==> src/rtl/l2_arbiter.sv <==
// Arbitrates the shared L2 port between the L1 I-cache and D-cache miss ports.
// Optional starvation guard: define L2_ARB_STARVE_GUARD_EN.
module l2_arbiter #(
  parameter int unsigned ADDR_W       = 32,
  parameter int unsigned LINE_W       = 256,
  parameter int unsigned STARVE_LIMIT = 4
) (
  input  logic              clk,
  input  logic              rst,
  input  logic              i_mem_read,
  input  logic [ADDR_W-1:0] i_mem_address,
  output logic [LINE_W-1:0] i_mem_rdata,
  output logic              i_mem_resp,
  input  logic              d_mem_read,
  input  logic              d_mem_write,
  input  logic [ADDR_W-1:0] d_mem_address,
  input  logic [LINE_W-1:0] d_mem_wdata,
  output logic [LINE_W-1:0] d_mem_rdata,
  output logic              d_mem_resp,
  output logic              l2_mem_read,
  output logic              l2_mem_write,
  output logic [ADDR_W-1:0] l2_mem_address,
  output logic [LINE_W-1:0] l2_mem_wdata,
  input  logic [LINE_W-1:0] l2_mem_rdata,
  input  logic              l2_mem_resp
);

  typedef enum logic [1:0] {
    IDLE    = 2'd0,
    SERVE_I = 2'd1,
    SERVE_D = 2'd2
  } state_t;

  state_t            state;
  state_t            next_state;
  logic [ADDR_W-1:0] addr_q;
  logic [LINE_W-1:0] wdata_q;
  logic              write_q;
  logic              d_req;
  logic              starving;
  logic              grant_d;
  logic              grant_i;

  assign d_req = d_mem_read | d_mem_write;

`ifdef L2_ARB_STARVE_GUARD_EN
  localparam logic [2:0] STARVE_MAX = 3'(STARVE_LIMIT);
  logic [2:0] starve_cnt;

  // Counts D grants that bypassed a waiting I request; saturates at 7.
  always_ff @(posedge clk or negedge rst) begin
    if (!rst) begin
      starve_cnt <= '0;
    end else if (grant_i) begin
      starve_cnt <= '0;
    end else if (grant_d && i_mem_read && (starve_cnt != 3'd7)) begin
      starve_cnt <= starve_cnt + 3'd1;
    end
  end

  assign starving = i_mem_read && (starve_cnt == STARVE_MAX);
`else
  assign starving = 1'b0;
`endif

  // Grants happen only from IDLE, so every transaction is followed by an idle cycle.
  always_comb begin
    grant_d = (state == IDLE) && d_req && !starving;
    grant_i = (state == IDLE) && !grant_d && i_mem_read;
  end

  always_ff @(posedge clk or negedge rst) begin
    if (!rst) begin
      state <= IDLE;
    end else begin
      state <= next_state;
    end
  end

  always_comb begin
    next_state = state;
    case (state)
      IDLE: begin
        if (grant_d) begin
          next_state = SERVE_D;
        end else if (grant_i) begin
          next_state = SERVE_I;
        end
      end
      SERVE_I, SERVE_D: begin
        if (l2_mem_resp) begin
          next_state = IDLE;
        end
      end
      default: next_state = IDLE;
    endcase
  end

  // Write wins when the D side asserts read and write together.
  always_ff @(posedge clk or negedge rst) begin
    if (!rst) begin
      addr_q  <= '0;
      wdata_q <= '0;
      write_q <= 1'b0;
    end else if (grant_d) begin
      addr_q  <= d_mem_address;
      write_q <= d_mem_write;
      wdata_q <= d_mem_write ? d_mem_wdata : '0;
    end else if (grant_i) begin
      addr_q  <= i_mem_address;
      write_q <= 1'b0;
      wdata_q <= '0;
    end
  end

  always_comb begin
    l2_mem_read    = 1'b0;
    l2_mem_write   = 1'b0;
    l2_mem_address = '0;
    l2_mem_wdata   = '0;
    i_mem_resp     = 1'b0;
    i_mem_rdata    = '0;
    d_mem_resp     = 1'b0;
    d_mem_rdata    = '0;
    if (state != IDLE) begin
      l2_mem_read    = !write_q;
      l2_mem_write   = write_q;
      l2_mem_address = addr_q;
      l2_mem_wdata   = wdata_q;
    end
    if (state == SERVE_I && l2_mem_resp) begin
      i_mem_resp  = 1'b1;
      i_mem_rdata = l2_mem_rdata;
    end
    if (state == SERVE_D && l2_mem_resp) begin
      d_mem_resp  = 1'b1;
      d_mem_rdata = l2_mem_rdata;
    end
  end

endmodule
==> config.mk <==
export PLATFORM = asap7
export DESIGN_NAME = l2_arbiter
export DESIGN_NICKNAME = d
export VERILOG_FILES = /design/src/rtl/l2_arbiter.sv
export SDC_FILE = /design/constraint.sdc
export NUM_CORES = 1
export LEC_CHECK = 0
export BUFFER_PORTS_ARGS = -buffer_cell BUFx4_ASAP7_75t_R
export CELL_PAD_IN_SITES_DETAIL_PLACEMENT = 2
export CELL_PAD_IN_SITES_GLOBAL_PLACEMENT = 2
export CORE_AREA = 2.5 2.5 45.3 45.5
export CORNER = BC
export CTS_CLUSTER_SIZE = 40
export DETAILED_ROUTE_END_ITERATION = 6
export DIE_AREA = 0 0 47.8 48
export HOLD_SLACK_MARGIN = 6.0
export PLACE_DENSITY = 0.51
export REMOVE_ABC_BUFFERS = 1
export SETUP_SLACK_MARGIN = 2.0
export SYNTH_ARGS = -nofsm -noshare
export SYNTH_HDL_FRONTEND = slang
export SYNTH_SLANG_ARGS = --single-unit
==> constraint.sdc <==
# times in ps, capacitances in fF
create_clock -name clk -period 390 [get_ports clk]
set_clock_uncertainty 15 [all_clocks]
set_input_delay 97.5 -clock clk [delete_from_list [all_inputs] [get_ports clk]]
set_output_delay 97.5 -clock clk [all_outputs]
set_load 0.5 [all_outputs]
==> asap7_excerpts/config.mk <==
# From asap7/config.mk (excerpt)
# A value set with ?= is a default, which the design's own settings replace.
export DONT_USE_CELLS          = *x1p*_ASAP7* *xp*_ASAP7*
export DONT_USE_CELLS          += SDF* ICG*
export MIN_ROUTING_LAYER       ?= M2
export MIN_CLK_ROUTING_LAYER   ?= M4
export MAX_ROUTING_LAYER       ?= M7
==> asap7_excerpts/tech.lef <==
# From asap7/lef/asap7_tech_1x_201209.lef (excerpt)
LAYER M1
  TYPE ROUTING ;
  DIRECTION VERTICAL ;
  PITCH 0.036 ;
  WIDTH 0.018 ;
END M1
LAYER M2
  TYPE ROUTING ;
  DIRECTION HORIZONTAL ;
  WIDTH 0.018 ;
  PITCH 0.045 0.036 ;
END M2
LAYER M3
  TYPE ROUTING ;
  DIRECTION VERTICAL ;
  PITCH 0.036 ;
  WIDTH 0.018 ;
END M3
LAYER M4
  TYPE ROUTING ;
  DIRECTION HORIZONTAL ;
  PITCH 0.048 ;
  WIDTH 0.024 ;
END M4
LAYER M5
  TYPE ROUTING ;
  DIRECTION VERTICAL ;
  PITCH 0.048 ;
  WIDTH 0.024 ;
END M5
LAYER M6
  TYPE ROUTING ;
  DIRECTION HORIZONTAL ;
  PITCH 0.064 ;
  WIDTH 0.032 ;
END M6
LAYER M7
  TYPE ROUTING ;
  DIRECTION VERTICAL ;
  PITCH 0.064 ;
  WIDTH 0.032 ;
  TYPE ROUTING ;
  DIRECTION VERTICAL ;
END M7
# From asap7/lef/asap7sc7p5t_28_R_1x_220121a.lef (excerpt)
SITE asap7sc7p5t
  CLASS CORE ;
  SIZE 0.054 BY 0.270 ;
END asap7sc7p5t
==> asap7_excerpts/setRC.tcl <==
# From asap7/setRC.tcl (excerpt)
# Resistance in kohm and capacitance in fF, per um of wire. Final timing uses extracted values instead.
set_layer_rc -layer M2 -resistance 4.62311E-02 -capacitance 1.84542E-01
set_layer_rc -layer M3 -resistance 3.63251E-02 -capacitance 1.53955E-01
set_layer_rc -layer M4 -resistance 2.03083E-02 -capacitance 1.89434E-01
set_layer_rc -layer M5 -resistance 1.93005E-02 -capacitance 1.71593E-01
set_layer_rc -layer M6 -resistance 1.18619E-02 -capacitance 1.76146E-01
set_layer_rc -layer M7 -resistance 1.25311E-02 -capacitance 1.47030E-01
set_wire_rc -signal -resistance 3.23151E-02 -capacitance 1.73323E-01
set_wire_rc -clock -resistance 5.13971E-02 -capacitance 1.44549E-01
==> asap7_excerpts/cells.lib <==
/* Excerpt of the cell library that the flow read, with its values unchanged. Cells: for some kinds
   of gate, the type with the most instances after synthesis of the first run. Some cells of the
   worst setup path after synthesis of the first run are included. Some of that path's arcs have
   their delay table, in full. The other tables are samples, cut to their first index points. Units
   and nominal conditions, the same in each file, are given once. Everything else is left out. */
/* asap7/lib/NLDM/asap7sc7p5t_AO_RVT_FF_nldm_211120.lib.gz */
library (asap7sc7p5t_AO_RVT_FF_nldm_211120) {
  delay_model : table_lookup;
  capacitive_load_unit (1,ff);
  leakage_power_unit : "1pW";
  time_unit : "1ps";
  voltage_unit : "1V";
  nom_temperature : 0;
  nom_voltage : 0.77;
  operating_conditions (PVT_0P77V_0C) {
    process : 1;
    temperature : 0;
    voltage : 0.77;
  }
  cell (AO21x1_ASAP7_75t_R) {
    area : 0.08748;
    leakage_power () {
      value : 82.0151;
    }
    pin (Y) {
      direction : output;
      function : "(A1 * A2) + (B)";
    }
    pin (A1) {
      direction : input;
      capacitance : 0.620008;
    }
    pin (A2) {
      direction : input;
      capacitance : 0.634173;
    }
    pin (B) {
      direction : input;
      capacitance : 0.634463;
    }
  }
}
/* asap7/lib/NLDM/asap7sc7p5t_INVBUF_RVT_FF_nldm_220122.lib.gz */
library (asap7sc7p5t_INVBUF_RVT_FF_nldm_211120) {
  lu_table_template (delay_template_7x7_x1) {
    variable_1 : input_net_transition;
    variable_2 : total_output_net_capacitance;
  }
  cell (BUFx2_ASAP7_75t_R) {
    area : 0.0729;
    leakage_power () {
      value : 86.9786;
    }
    pin (Y) {
      direction : output;
      function : "A";
      timing () {
        related_pin : "A";
        timing_sense : positive_unate;
        timing_type : combinational;
        cell_rise (delay_template_7x7_x1) {
          index_1 ("5, 10, 20, 40, 80, 160, 320");
          index_2 ("1.44, 2.88, 5.76, 11.52, 23.04, 46.08, 92.16");
          values ( \
            "12.833, 15.1458, 19.2469, 27.0069, 42.2618, 72.6543, 133.354", \
            "14.375, 16.6819, 20.7855, 28.5441, 43.7948, 74.1835, 134.892", \
            "17.1077, 19.4002, 23.4934, 31.2509, 46.5124, 76.8973, 137.61", \
            "20.8177, 23.184, 27.2907, 35.1222, 50.3904, 80.7705, 141.482", \
            "25.6039, 28.1015, 32.3042, 40.0777, 55.4388, 85.8452, 146.558", \
            "31.6728, 34.398, 38.8072, 46.5747, 61.8341, 92.0182, 152.527", \
            "38.4882, 41.6179, 46.4592, 54.3858, 69.8277, 100.137, 160.306" \
          );
        }
      }
    }
    pin (A) {
      direction : input;
      capacitance : 0.577042;
    }
  }
  cell (INVx1_ASAP7_75t_R) {
    area : 0.04374;
    leakage_power () {
      value : 32.6162;
    }
    pin (Y) {
      direction : output;
      function : "!A";
    }
    pin (A) {
      direction : input;
      capacitance : 0.683716;
    }
  }
}
/* asap7/lib/NLDM/asap7sc7p5t_SIMPLE_RVT_FF_nldm_211120.lib.gz */
library (asap7sc7p5t_SIMPLE_RVT_FF_nldm_250407) {
  lu_table_template (delay_template_7x7) {
    variable_1 : input_net_transition;
    variable_2 : total_output_net_capacitance;
  }
  cell (AND2x2_ASAP7_75t_R) {
    area : 0.08748;
    cell_leakage_power : 91.3895;
    leakage_power () {
      value : 91.3895;
    }
    pin (Y) {
      direction : output;
      function : "(A * B)";
      timing () {
        related_pin : "B";
        timing_sense : positive_unate;
        timing_type : combinational;
        cell_rise (delay_template_7x7) {
          index_1 ("5, 10, 20, 40, 80, 160, 320");
          index_2 ("1.44, 2.88, 5.76, 11.52, 23.04, 46.08, 92.16");
          values ( \
            "14.5526, 17.064, 21.3821, 29.3052, 44.6323, 75.0805, 135.871", \
            "16.0074, 18.5079, 22.8394, 30.7643, 46.0984, 76.553, 137.348", \
            "18.674, 21.1732, 25.5252, 33.439, 48.7714, 79.2408, 140.036", \
            "22.2, 24.7497, 29.1523, 37.1895, 52.5519, 83.0027, 143.811", \
            "26.787, 29.3834, 33.8191, 41.8233, 57.2419, 87.7866, 148.593", \
            "32.2677, 35.0826, 39.6322, 47.6557, 62.9111, 93.4601, 154.605", \
            "38.3376, 41.5458, 46.4652, 54.6509, 69.957, 100.328, 161.188" \
          );
        }
      }
    }
    pin (A) {
      direction : input;
      capacitance : 0.565527;
    }
    pin (B) {
      direction : input;
      capacitance : 0.577011;
    }
  }
  cell (AND3x1_ASAP7_75t_R) {
    area : 0.08748;
    pin (Y) {
      direction : output;
      function : "(A * B * C)";
      timing () {
        related_pin : "C";
        timing_sense : positive_unate;
        timing_type : combinational;
        cell_rise (delay_template_7x7) {
          index_1 ("5, 10, 20, 40, 80, 160, 320");
          index_2 ("0.72, 1.44, 2.88, 5.76, 11.52, 23.04, 46.08");
          values ( \
            "17.1344, 19.7394, 24.1915, 32.1907, 47.435, 77.6336, 137.918", \
            "17.804, 20.4043, 24.8589, 32.8505, 48.1122, 78.3154, 138.603", \
            "19.0026, 21.6116, 26.0782, 34.0846, 49.3432, 79.5548, 139.834", \
            "20.7297, 23.4116, 27.9541, 36.0842, 51.4143, 81.6178, 141.896", \
            "23.4045, 26.1564, 30.7353, 38.9204, 54.353, 84.6764, 144.965", \
            "27.0181, 29.9648, 34.7576, 43.1155, 58.604, 88.9535, 149.403", \
            "31.4445, 34.7351, 39.9432, 48.6956, 64.5387, 95.1238, 155.654" \
          );
        }
      }
    }
    pin (A) {
      direction : input;
      capacitance : 0.653322;
    }
    pin (B) {
      direction : input;
      capacitance : 0.612447;
    }
    pin (C) {
      direction : input;
      capacitance : 0.645417;
    }
  }
}
/* asap7/lib/NLDM/asap7sc7p5t_SEQ_RVT_FF_nldm_220123.lib */
library (asap7sc7p5t_SEQ_RVT_FF_nldm_220123) {
  power_lut_template (passive_power_template_7x1) {
    variable_1 : input_transition_time;
  }
  cell (DFFASRHQNx1_ASAP7_75t_R) {
    area : 0.37908;
    leakage_power () {
      value : 190.671;
    }
    pin (QN) {
      direction : output;
      function : "IQN";
    }
    pin (CLK) {
      direction : input;
      capacitance : 0.503152;
      internal_power () {
        when : "(!D * !RESETN * !SETN * !QN)";
        rise_power (passive_power_template_7x1) {
          index_1 ("5, 10, 20");
          values ( \
            "0.3345, 0.32966, 0.324972" \
          );
        }
      }
    }
    pin (D) {
      direction : input;
      capacitance : 0.623429;
    }
    pin (RESETN) {
      direction : input;
      capacitance : 0.802909;
    }
    pin (SETN) {
      direction : input;
      capacitance : 1.16446;
    }
    ff (IQN,IQNN) {
      clear : "!SETN";
      clocked_on : "CLK";
      next_state : "!D";
      preset : "!RESETN";
    }
  }
}
Word-level counts from Yosys, hierarchy flattened
Cells that the tools add are included.

Output and inout bits: 804. Bits in registers: 291. Bits of input ports: 582. Word-level logic and storage cells: 40.

Equal/unequal tests: 4. Multiplexer cells: 19. Reduce and logical (&&, ||, !) cells: 12. Bitwise logic cells: 1.

Operator list (count): $mux W256 (6); $mux W32 (3); $mux W1 (6); $mux W2 (3); $logic_and A1 B1 Y1 (5); $pmux W2 S2 (1); $reduce_bool A2 Y1 (2); $ne A3 B2 Y1 const B (1); $eq A2 B1 Y1 const B (1); $eq A2 B2 Y1 const B (1); $logic_not A1 Y1 (2); $logic_not A2 Y1 (1); $ne A2 B2 Y1 const B (1); $reduce_and A2 Y1 (1); $reduce_or A2 Y1 (1); $or A1 B1 Y1 (1).

Depth between registers and ports, before layout
Gate-level depths: netlist of the first run.

Word-level depth: 8. Depth in mapped cells: 6. Depth with buffers taken out: 3.

Worst setup path after synthesis of the first run
No wires, ideal clock.

Path kind: input to output. From: input port l2_mem_resp. To: output port i_mem_rdata[100]. Data arrival time: 185.5 ps. Path buffers: 2. Path slack: 92.0 ps. Data required time: 277.5 ps. Cell stages on the path: 4. Path through: AND3x1 BUFx2 BUFx2 AND2x2.

Word-level cells in the longest chain between the ends: 2.

RTL lines: start: declaration (RTL line 25) `input logic l2_mem_resp`; $logic_and A1 B1 Y1 (RTL line 131) `if (state == SERVE_I && l2_mem_resp) begin`; $mux W256 (RTL line 131); end: declaration (RTL line 12) `output logic [LINE_W-1:0] i_mem_rdata,`.

No other way between the ends.

Worst setup path after layout of the first run
From: register state[0]. To: output port d_mem_rdata[81].

Word-level cells in the longest chain between the ends: 3.

RTL lines: start: declaration (RTL line 34) `state_t state;`; start signal: assignment (RTL line 76) `state <= next_state;`; $eq A2 B2 Y1 (RTL line 135) `if (state == SERVE_D && l2_mem_resp) begin`; $logic_and A1 B1 Y1 (RTL line 135); $mux W256 (RTL line 135); end: declaration (RTL line 18) `output logic [LINE_W-1:0] d_mem_rdata,`.

No other way between the ends.

Cells and area after synthesis of the first run, for the excerpt's cell types
Instances and area: AND2x2 (count 801, area 70.071 µm²); DFFASRHQNx1 (count 291, area 110.312 µm²); INVx1 (count 291, area 12.728 µm²); AND3x1 (count 258, area 22.570 µm²); BUFx2 (count 151, area 11.008 µm²); AO21x1 (count 149, area 13.035 µm²); other types (15) (count 186, area 22.380 µm²); all cells (count 2127, area 262.105 µm²).

Slew, load and delay along the worst setup path after synthesis of the first run
No wires, ideal clock.

Path kind: input to output. Input arrival: 97.5 ps.

Arc by arc: AND3x1 (pins C->Y, edge in and out rise->rise, input transition 0.0 ps, fanout 5, load capacitance 2.89 fF, arc delay 23.5 ps, output arrival 121.0 ps); BUFx2 (pins A->Y, edge in and out rise->rise, input transition 22.0 ps, fanout 10, load capacitance 5.77 fF, arc delay 23.9 ps, output arrival 144.9 ps); BUFx2 (pins A->Y, edge in and out rise->rise, input transition 20.2 ps, fanout 10, load capacitance 5.76 fF, arc delay 23.5 ps, output arrival 168.5 ps); AND2x2 (pins B->Y, edge in and out rise->rise, input transition 20.2 ps, fanout 1, load capacitance 0.50 fF, arc delay 17.1 ps, output arrival 185.5 ps).

Data arrival time: 185.5 ps. Data required time: 277.5 ps. Path slack: 92.0 ps.

==> impl_metrics.ini, run 1 <==
[place]
dp_hpwl_um = 20200
portBuffers = 1385
routabilityCongestion = 0.723
place_inst = 4081
place_worst_setup_slack_ps = 28.9

[cells_and_area]
layout.nets = 4314
post-route-util = 0.240
syn_to_final_growth_pct = 66.8
stdcell_count = 4142
drive_gt1_frac = 0.657
diodes = 0

[critical_path]
required_ps = 278
worstPathArrival_ps = 278
worstPathCellList = BUFx3 -> AND3x4 -> BUFx12f -> AND2x4 -> BUFx4
crit_buf_inv = 3
crit_cells = 5
critPathCaptureType = output pin
critPathMaxStageDelay_ps = 50
cp_max_fo = 85
start_kind = flip-flop
crit_family = simple AND/OR/NAND/NOR gates
cpMaxStageDelayCell = DFFASRHQNx1
crit_type = flip-flop to output pin
r2r_cells = 7

[logic_synthesis]
synthTopCellsByCount = 801 x AND2x2, 291 x DFFASRHQNx1, 291 x INVx1
postSynthCellCount = 2127
synth-main-ff-cell = DFFASRHQNx1
syn-cell-area_um2 = 262
ys_types = 21
yosysWarnings = 1
synth.most_common_cell = AND2x2
synth_area_per_cell_um2 = 0.123
ys_async_sr_fraction = 1.00
synth_seq_area_share = 0.421
ys_ff_latch = 291
synth_top_area_frac = 0.421
synth_top_cell_by_area = DFFASRHQNx1
ys_top_cells_by_area = DFFASRHQNx1 42%, AND2x2 27%, AND3x1 8.6%

[timing]
post-route-min-period_ps = 391
tightest_slew_ps = 183
drv_slew = 0
fin_setup_tns_ps = -0.578
fmax_ghz = 2.56
finalSetupViolCount = 1
hold_viol_final = 0
relSlewSlack = 0.428
worst_slack_ps = -0.578
finalCritPeriodShare = 1.00
rsz0062_at_grt = yes

[floorplan]
rows = 158
coreArea_um2 = 1820
die_x_um = 47.8
die_area_um2 = 2290
pin_count = 1386
die_h_um = 48
start_util = 0.144

[detailed_routing]
drtPass1Iterations = 4
detail-route-antenna-nets = 0
avgViaCountPerCell = 6.79
drc = 0
drt_iter0_drc = 488
post_drt_wl_per_cell_um = 5.59
dr_total_vias = 28100
wirelength_um = 23100

[grt]
grt-ovfl-total = 0
grt_max_degree = 86
grt_pass1_wl_um = 28300
grt_pass1_vias = 26000
grt_use_total = 0.115

[clock_tree]
h-tree-depth = 1
clock_latency_ps = 66
clock_path_buffers = 3
cts_tree = done
ctsHoldBuffers = 0
cts.clk_slew.worst_paths_ps = 13
cts_buffers = 20
clockRootBuffer = BUFx16f
cts.sinks = 291

[power]
p_per_area_nw_per_um2 = 18500
peakVddDrop_mv = 5.80
power_mw = 8.10
power_leakage_nw = 287

[outcome]
failed_checks = setup timing
status = complete, but fails checks

[run]
maxCapViolCount = 0

[worst_hold_path]
min_path_type = input pin to async pin
## worst register-to-register path, stage by stage (launching register included)
cell	delay, ps
DFFASRHQNx1	53
BUFx3	21
BUFx3	13
AND2x6	36
OAI21x1	24
BUFx6f	20
BUFx3	75
AO21x2	46
## cells by family (layout without fill, tap and decap cells)
kind of cell | Yosys count | count (layout) | share of synthesized area
other cells | 1 | 291 | 0.000167
buf+inv | 473 | 1802 | 0.107
compound gates | 292 | 292 | 0.114
flops | 291 | 291 | 0.421
simple gates | 1070 | 1070 | 0.358
## per-stage QoR
step	cell area [um^2]	hold WS, ps
4_1_cts	432	14.4
5_1_grt	437	17.1
2_1_floorplan	260	25.1
3_3_place_gp	420	27.0
6_report	437	20.4
3_5_place_dp	420	27.7
## cell type report
| class | count | area (um^2) |
|---|---|---|
| Timing Repair Buffer | 1475 | 153 |
| Inverter | 291 | 12.8 |
| Clock buffer | 29 | 9.93 |
| Fill cell | 9461 | 1380 |
| Tie cell | 291 | 12.7 |
| Tap cell | 396 | 11.5 |
| Sequential cell | 291 | 110 |
| Multi-Input combinational cell | 1362 | 126 |
| Clock inverter | 7 | 0.875 |
## final timing paths
check	startpoint	end	slack [ps]
setup / recovery	state[0]$_DFFE_PN0P_	d_mem_rdata[81]	-0.6
setup reg to reg	state[1]$_DFFE_PN0P_	wdata_q[84]$_DFFE_PN0P_	76
hold reg to reg	write_q$_DFFE_PN0P_	write_q$_DFFE_PN0P_	28
hold / removal	rst	wdata_q[11]$_DFFE_PN0P_	20
max in group asynchronous	rst	wdata_q[219]$_DFFE_PN0P_	226
min in group clk	write_q$_DFFE_PN0P_	write_q$_DFFE_PN0P_	28
## timing repair
item                       4_1_cts  5_1_grt
hold endpoints to repair         0        0
setup buffers                    8       12
resized for setup                3       48
gates cloned                     0        5
setup endpoints to repair      611      318
pin swaps                        1        4
## metal layers
layer / vias up / wire length (um) / track usage
M3: 2203 / 9390 / 0.203
M7: - / 59 / 0.00253
M2: 15600 / 6870 / 0.185
M5: 18 / 2740 / 0.0785
M1: 9487 / - / -
M6: 6 / 12 / 0.000559
M4: 834 / 4070 / 0.107
## state kept, by name, indices dropped and copies added (netlist names)
register  cells
addr_q       32
write_q       1
wdata_q     256
state         2
## report_power, final
| part | total [mW] | internal, mW | switching, mW | leakage [nW] |
|---|---|---|---|---|
| sequential | 2.07 | 1.90 | 0.165 | 32.4 |
| combinational | 4.79 | 2.67 | 2.11 | 244 |
| clock | 1.25 | 0.766 | 0.480 | 10.6 |
## cells in the final DEF (no fill, tap or decap)
cell type    netlist  routed
AND3x4             0       2
CKINVDCx12         0       1
BUFx8              0       7
OR3x1              3       3
BUFx12             0       1
OA21x2             1       1
BUFx3              4      49
AND2x4             1      33
AO21x1           149     149
BUFx2            151       2
BUFx12f            0       3
INVx5              0       2
AND3x1           258     256
BUFx16f            0       7
INVx1            291     289
OR2x2              1       1
DFFASRHQNx1      291     291
BUFx4              0    1383
INVx3              0       4
NAND2x2            0       1
OAI21x1            2       2
BUFx5              0       1
TIEHIx1            1     291
BUFx6f            26      29
OR2x6              1       1
INVx2              0       2
AND2x6             0       1
AO21x2           107     107
AOI21x1            1       1
OA222x2           32      32
AND2x2           801     768
BUFx4f             1       3
NOR2x1             1       1
BUFx24             0      19
NAND2x1            4       3
Power figures use the tool's default switching activity.
==> run 2: changes to the inputs <==
--- a/config.mk
+++ b/config.mk
@@ -14,7 +14,7 @@
 export DETAILED_ROUTE_END_ITERATION = 6
 export DIE_AREA = 0 0 47.8 48
 export HOLD_SLACK_MARGIN = 6.0
-export PLACE_DENSITY = 0.51
+export PLACE_DENSITY_LB_ADDON = 0.1
 export REMOVE_ABC_BUFFERS = 1
 export SETUP_SLACK_MARGIN = 2.0
 export SYNTH_ARGS = -nofsm -noshare
==> run 2 against run 1 <==
The flow now finishes without violations. Register-to-register slack improved by 32 ps. Via count is 0.53% lower. Sequential cell count stayed put. Die area is the same. Count of clock-buffer cells in the layout is 4 higher. Utilization is 0.098 points lower. Sequential power about the same. Worst setup slack gained 5.5 ps. Clock power about the same. Sequential share of layout area up 0.10 points. Critical path depth is the same. Combinational power decreased by 1%.
==> impl_metrics.ini, run 2 (same netlist as run 1, synthesis figures left out) <==
[cells_and_area]
final_common_cell = BUFx4
diodes = 0
drive_gt1_frac = 0.655
largestRegisters = wdata_q (256), addr_q (32), state (2)
post-route-util = 0.239
final_cell_mix = 1384 x BUFx4, 773 x AND2x2, 291 x INVx1, 291 x DFFASRHQNx1, 291 x TIEHIx1
layout.nets = 4300
nFillCells = 9463
regMostFlops = wdata_q
largest_register_ff_count = 256
syn_to_final_growth_pct = 66.2

[grt]
grt.busiest_layer = M3
grt_pass1_vias = 26100
use_m4 = 0.110
grt_pass1_wl_um = 28600
grt_max_degree = 72
grtUsagem2 = 0.187
grt-ovfl-total = 0
grt_use_total = 0.117
use_m3 = 0.194

[detailed_routing]
drtPass1Iterations = 4
dr_total_vias = 28000
avgViaCountPerCell = 6.77
post_drt_wl_per_cell_um = 5.65
drc = 0
wirelength_um = 23300
drt_iter0_drc = 467
detail-route-antenna-nets = 0

[power]
p_switching_mw = 2.73
peakVddDrop_mv = 5.33
combPwrFrac = 0.585
seqPwrFrac = 0.256
p_per_area_nw_per_um2 = 18500
power_leakage_nw = 284
p_sw_frac = 0.339
power_frac_clock = 0.158
cellInternalPower_mw = 5.33

[place]
dp_hpwl_um = 20300
portBuffers = 1385
place_worst_setup_slack_ps = 29.8
routabilityCongestion = 0.700

[timing]
worst_slack_ps = 4.95
drv_slew = 0
finalSetupViolCount = 0
tightest_slew_ps = 251
finalCritPeriodShare = 0.987
fin_setup_tns_ps = 0
post-route-min-period_ps = 385
hold_viol_final = 0
fmax_ghz = 2.60
rsz0062_at_grt = yes
relSlewSlack = 0.215
whs_ps = 16.3

[clock_tree]
cts_tree = done
clock_latency_ps = 67
cts.clk_slew.worst_paths_ps = 14
clockRootBuffer = BUFx16f
clock_path_buffers = 3
h-tree-depth = 1
cts.sinks = 291
cts_buffers = 20

[floorplan]
coreArea_um2 = 1820
die_h_um = 48
pin_count = 1386
start_util = 0.144
die_area_um2 = 2290
rows = 158
die_x_um = 47.8

[worst_hold_path]
min_path_type = input pin to async pin

[critical_path]
critPathMaxStageDelay_ps = 50
worstPathArrival_ps = 273
crit_buf_inv = 3
critPathCaptureType = output pin
worstPathCellList = BUFx3 -> AND3x4 -> BUFx6f -> AND2x4 -> BUFx4
crit_type = flip-flop to output pin
required_ps = 278
cp_max_fo = 36
r2r_setup_slack_ps = 108
r2r_cells = 6
r2r-end = wdata_q[172]$_DFFE_PN0P_
crit_family = simple AND/OR/NAND/NOR gates
start_kind = flip-flop
r2r-start = state[1]$_DFFE_PN0P_
cpMaxStageDelayCell = DFFASRHQNx1

[run]
maxCapViolCount = 0

[outcome]
status = finished, final reports clean
## run 2: repair_timing
action | 4_1_cts | 5_1_grt
setup buffers | 7 | 2
hold buffers | 1 | 0
pin swaps | 1 | 3
endpoints found under the hold margin | 4 | 0
gates resized for setup | 5 | 42
endpoints found under the setup margin | 332 | 269
gates cloned | 0 | 1
## run 2: cell type report
class,count,area [um^2],area share
Clock buffer,33,10.5,0.0241
Clock inverter,3,0.802,0.00184
Inverter,291,12.7,0.0292
Multi-Input combinational cell,1362,126,0.289
Sequential cell,291,110,0.253
Tap cell,396,11.5,0.0265
Tie cell,291,12.7,0.0292
Timing Repair Buffer,1461,151,0.347
## run 2: routing by layer
metal  routed length (um)  part of all wire  vias to the layer above
M6                    136            0.0058                       28
M7                    191            0.0082                        -
M2                   6950              0.30                    15400
M3                   8900              0.38                     2091
M1                      -                 -                     9459
M4                   4060              0.17                      951
M5                   3100              0.13                       68
## run 2: metrics by stage
| step | power (mW) | area, um^2 | instances |
|---|---|---|---|
| floorplan | 4.93 | 260 | 2235 |
| global placement | 6.85 | 421 | 4081 |
| detailed placement | 6.84 | 421 | 4081 |
| CTS | 8.16 | 433 | 4125 |
| global route | 8.44 | 436 | 4128 |
| finish | 8.06 | 436 | 4128 |
## run 2: worst max path at each step
stage	start	end	slack, ps	depth (start not counted)
detailed placement	l2_mem_resp	i_mem_rdata[219]	30	5
global route	state[1]$_DFFE_PN0P_	i_mem_rdata[148]	-4	5
CTS	state[0]$_DFFE_PN0P_	i_mem_rdata[219]	4	5
finish	state[1]$_DFFE_PN0P_	i_mem_rdata[98]	5	5
global placement	l2_mem_resp	i_mem_rdata[98]	27	5
floorplan	state[0]$_DFFE_PN0P_	wdata_q[100]$_DFFE_PN0P_	-370	3
## run 2: power by group through the flow
stage	Combinational (mW)	Clock, mW	Sequential (mW)
floorplan	2.85	0	2.08
global placement	4.75	0	2.09
detailed placement	4.74	0	2.10
CTS	4.78	1.31	2.07
global route	5.01	1.35	2.09
finish	4.72	1.28	2.07
## run 2: worst register-to-register path, stage delays in order (launching register included)
cell         delay (ps)
DFFASRHQNx1          50
BUFx3                20
AND2x4               33
OAI21x1              37
BUFx6f               25
BUFx6f               30
AO21x2               65
==> run 3: changes to the inputs <==
--- a/config.mk
+++ b/config.mk
@@ -8,13 +8,13 @@
 export BUFFER_PORTS_ARGS = -buffer_cell BUFx4_ASAP7_75t_R
 export CELL_PAD_IN_SITES_DETAIL_PLACEMENT = 2
 export CELL_PAD_IN_SITES_GLOBAL_PLACEMENT = 2
-export CORE_AREA = 2.5 2.5 45.3 45.5
+export CORE_AREA = 2.5 2.5 44.9 45.1
 export CORNER = BC
 export CTS_CLUSTER_SIZE = 40
 export DETAILED_ROUTE_END_ITERATION = 6
-export DIE_AREA = 0 0 47.8 48
+export DIE_AREA = 0 0 47.4 47.6
 export HOLD_SLACK_MARGIN = 6.0
-export PLACE_DENSITY_LB_ADDON = 0.1
+export PLACE_DENSITY_LB_ADDON = 0.25
 export REMOVE_ABC_BUFFERS = 1
 export SETUP_SLACK_MARGIN = 2.0
 export SYNTH_ARGS = -nofsm -noshare
==> constraint.sdc (replaced) <==
# times in ps, capacitances in fF
create_clock -name clk -period 420 [get_ports clk]
set_clock_uncertainty 15 [all_clocks]
set_input_delay 105 -clock clk [delete_from_list [all_inputs] [get_ports clk]]
set_output_delay 105 -clock clk [all_outputs]
set_load 0.5 [all_outputs]
==> run 3 against run 2 <==
Routed wire length down 3.7%. Combinational power down 9.1%. Utilization is essentially flat. First-iteration DRC count grew 11%. Clock power is 25% lower. Critical path depth is 1 higher. Hold slack worse by 1.1 ps. Die area decreased by 1.7%. Final cell count fell by 0.34%. Sequential power decreased by 7%. Sequential share of layout area up 0.36 points. Count of clock-buffer cells in the layout decreased by 4. Largest cell class unchanged.
==> impl_metrics.ini, run 3 (same netlist as run 1, synthesis figures left out) <==
[clock_tree]
cts.sinks = 291
clock_latency_ps = 75
cts_buffers = 20
clockRootBuffer = BUFx8
clock_path_buffers = 3
cts.clk_slew.worst_paths_ps = 13
h-tree-depth = 1
cts_tree = done

[grt]
grt_pass1_wl_um = 27800
grt_pass1_vias = 26100
grt-ovfl-total = 0
grt_use_total = 0.114
grt_max_degree = 83

[cells_and_area]
largest_register_ff_count = 256
layout.nets = 4289
post-route-util = 0.239
final_common_cell = BUFx4
largestRegisters = wdata_q (256), addr_q (32), state (2)
drive_gt1_frac = 0.654
syn_to_final_growth_pct = 63.8
diodes = 0
nFillCells = 9298
regMostFlops = wdata_q
final_cell_mix = 1384 x BUFx4, 801 x AND2x2, 291 x INVx1, 291 x DFFASRHQNx1, 291 x TIEHIx1
stdcell_count = 4114

[timing]
relSlewSlack = 0.347
worst_slack_ps = 14.6
hold_viol_final = 0
finalSetupViolCount = 0
fmax_ghz = 2.47
rsz0062_at_grt = yes
tightest_slew_ps = 209
drv_slew = 0
finalCritPeriodShare = 0.965
fin_setup_tns_ps = 0
post-route-min-period_ps = 405

[worst_hold_path]
min_path_type = input pin to async pin

[floorplan]
die_area_um2 = 2260
rows = 157
pin_count = 1386
die_x_um = 47.4
coreArea_um2 = 1790
die_h_um = 47.6
start_util = 0.146

[critical_path]
required_ps = 300
r2r-end = addr_q[1]$_DFFE_PN0P_
crit_type = flip-flop to output pin
r2r_cells = 5
r2r_setup_slack_ps = 90
r2r-start = state[0]$_DFFE_PN0P_
cp_max_fo = 71
start_kind = flip-flop
critPathCaptureType = output pin
worstPathArrival_ps = 285

[detailed_routing]
drt_iter0_drc = 520
detail-route-antenna-nets = 0
drc = 0
avgViaCountPerCell = 6.79
wirelength_um = 22500
drtPass1Iterations = 4
dr_total_vias = 27900
post_drt_wl_per_cell_um = 5.46

[power]
p_per_area_nw_per_um2 = 16700
peakVddDrop_mv = 6.28
power_leakage_nw = 277
power_mw = 7.16

[place]
place_worst_setup_slack_ps = 40.8
dp_hpwl_um = 19600
portBuffers = 1385
place_inst = 4072
routabilityCongestion = 0.782

[outcome]
status = finished, final reports clean

[run]
maxCapViolCount = 0
[run 3: layer usage]
layer / routed length, um / up-vias / share of wire / global-route usage
M1: - / 9437 / - / -
M2: 6540 / 15400 / 0.29 / 0.179
M3: 8990 / 2193 / 0.40 / 0.200
M4: 3910 / 840 / 0.17 / 0.107
M5: 2930 / 16 / 0.13 / 0.0840
M6: 10 / 14 / 0.00045 / 0
M7: 88 / - / 0.0039 / 0.00359
[run 3: through the flow]
step,hold slack (ps),cell area [um^2]
global route,9.53,429
detailed placement,27.4,420
global placement,27.0,420
CTS,17.8,429
floorplan,25.1,260
finish,15.3,429
[run 3: area by class of cell]
| class | count | area [um^2] | area share |
|---|---|---|---|
| timing repair buffer | 1450 | 149 | 0.348 |
| clock buffer | 29 | 7.46 | 0.0174 |
| sequential | 291 | 110 | 0.257 |
| tie | 291 | 12.7 | 0.0296 |
| clock inverter | 7 | 1.41 | 0.00329 |
| tap | 393 | 11.5 | 0.0267 |
| multi-input combinational | 1362 | 124 | 0.289 |
| inverter | 291 | 12.7 | 0.0296 |
[run 3: where the power goes]
part	switching (mW)	internal [mW]	total [mW]	leakage (nW)
Clock	0.447	0.512	0.959	8.04
Combinational	1.90	2.39	4.29	236
Sequential	0.150	1.77	1.92	32.4
Total	2.50	4.66	7.16	277
[run 3: critical path, cell delays in order, from the launching register on]
cell and delay, ps:
DFFASRHQNx1 43, BUFx6f 18, INVx1 11, AND3x4 33, BUFx24 30, AND2x2 26, BUFx4 18
[run 3: worst max path at each step]
stage                         start                  endpoint  slack, ps  cells after the start
2_1_floorplan  state[0]$_DFFE_PN0P_  wdata_q[100]$_DFFE_PN0P_       -340                      3
3_3_place_gp            l2_mem_resp          i_mem_rdata[198]         43                      6
3_5_place_dp            l2_mem_resp           i_mem_rdata[69]         41                      6
4_1_cts        state[1]$_DFFE_PN0P_          d_mem_rdata[177]          2                      5
5_1_grt        state[0]$_DFFE_PN0P_          i_mem_rdata[244]          1                      6
6_report       state[1]$_DFFE_PN0P_          d_mem_rdata[110]         15                      6
[run 3: repair_timing]
action                                 in CTS  in global routing
hold buffers                                1                  0
cloned                                      0                  0
endpoints found under the hold margin       1                  0
setup endpoints to repair                  70                254
pin swaps                                   0                  0
gates resized for setup                     0                  0
setup buffers                               1                  2
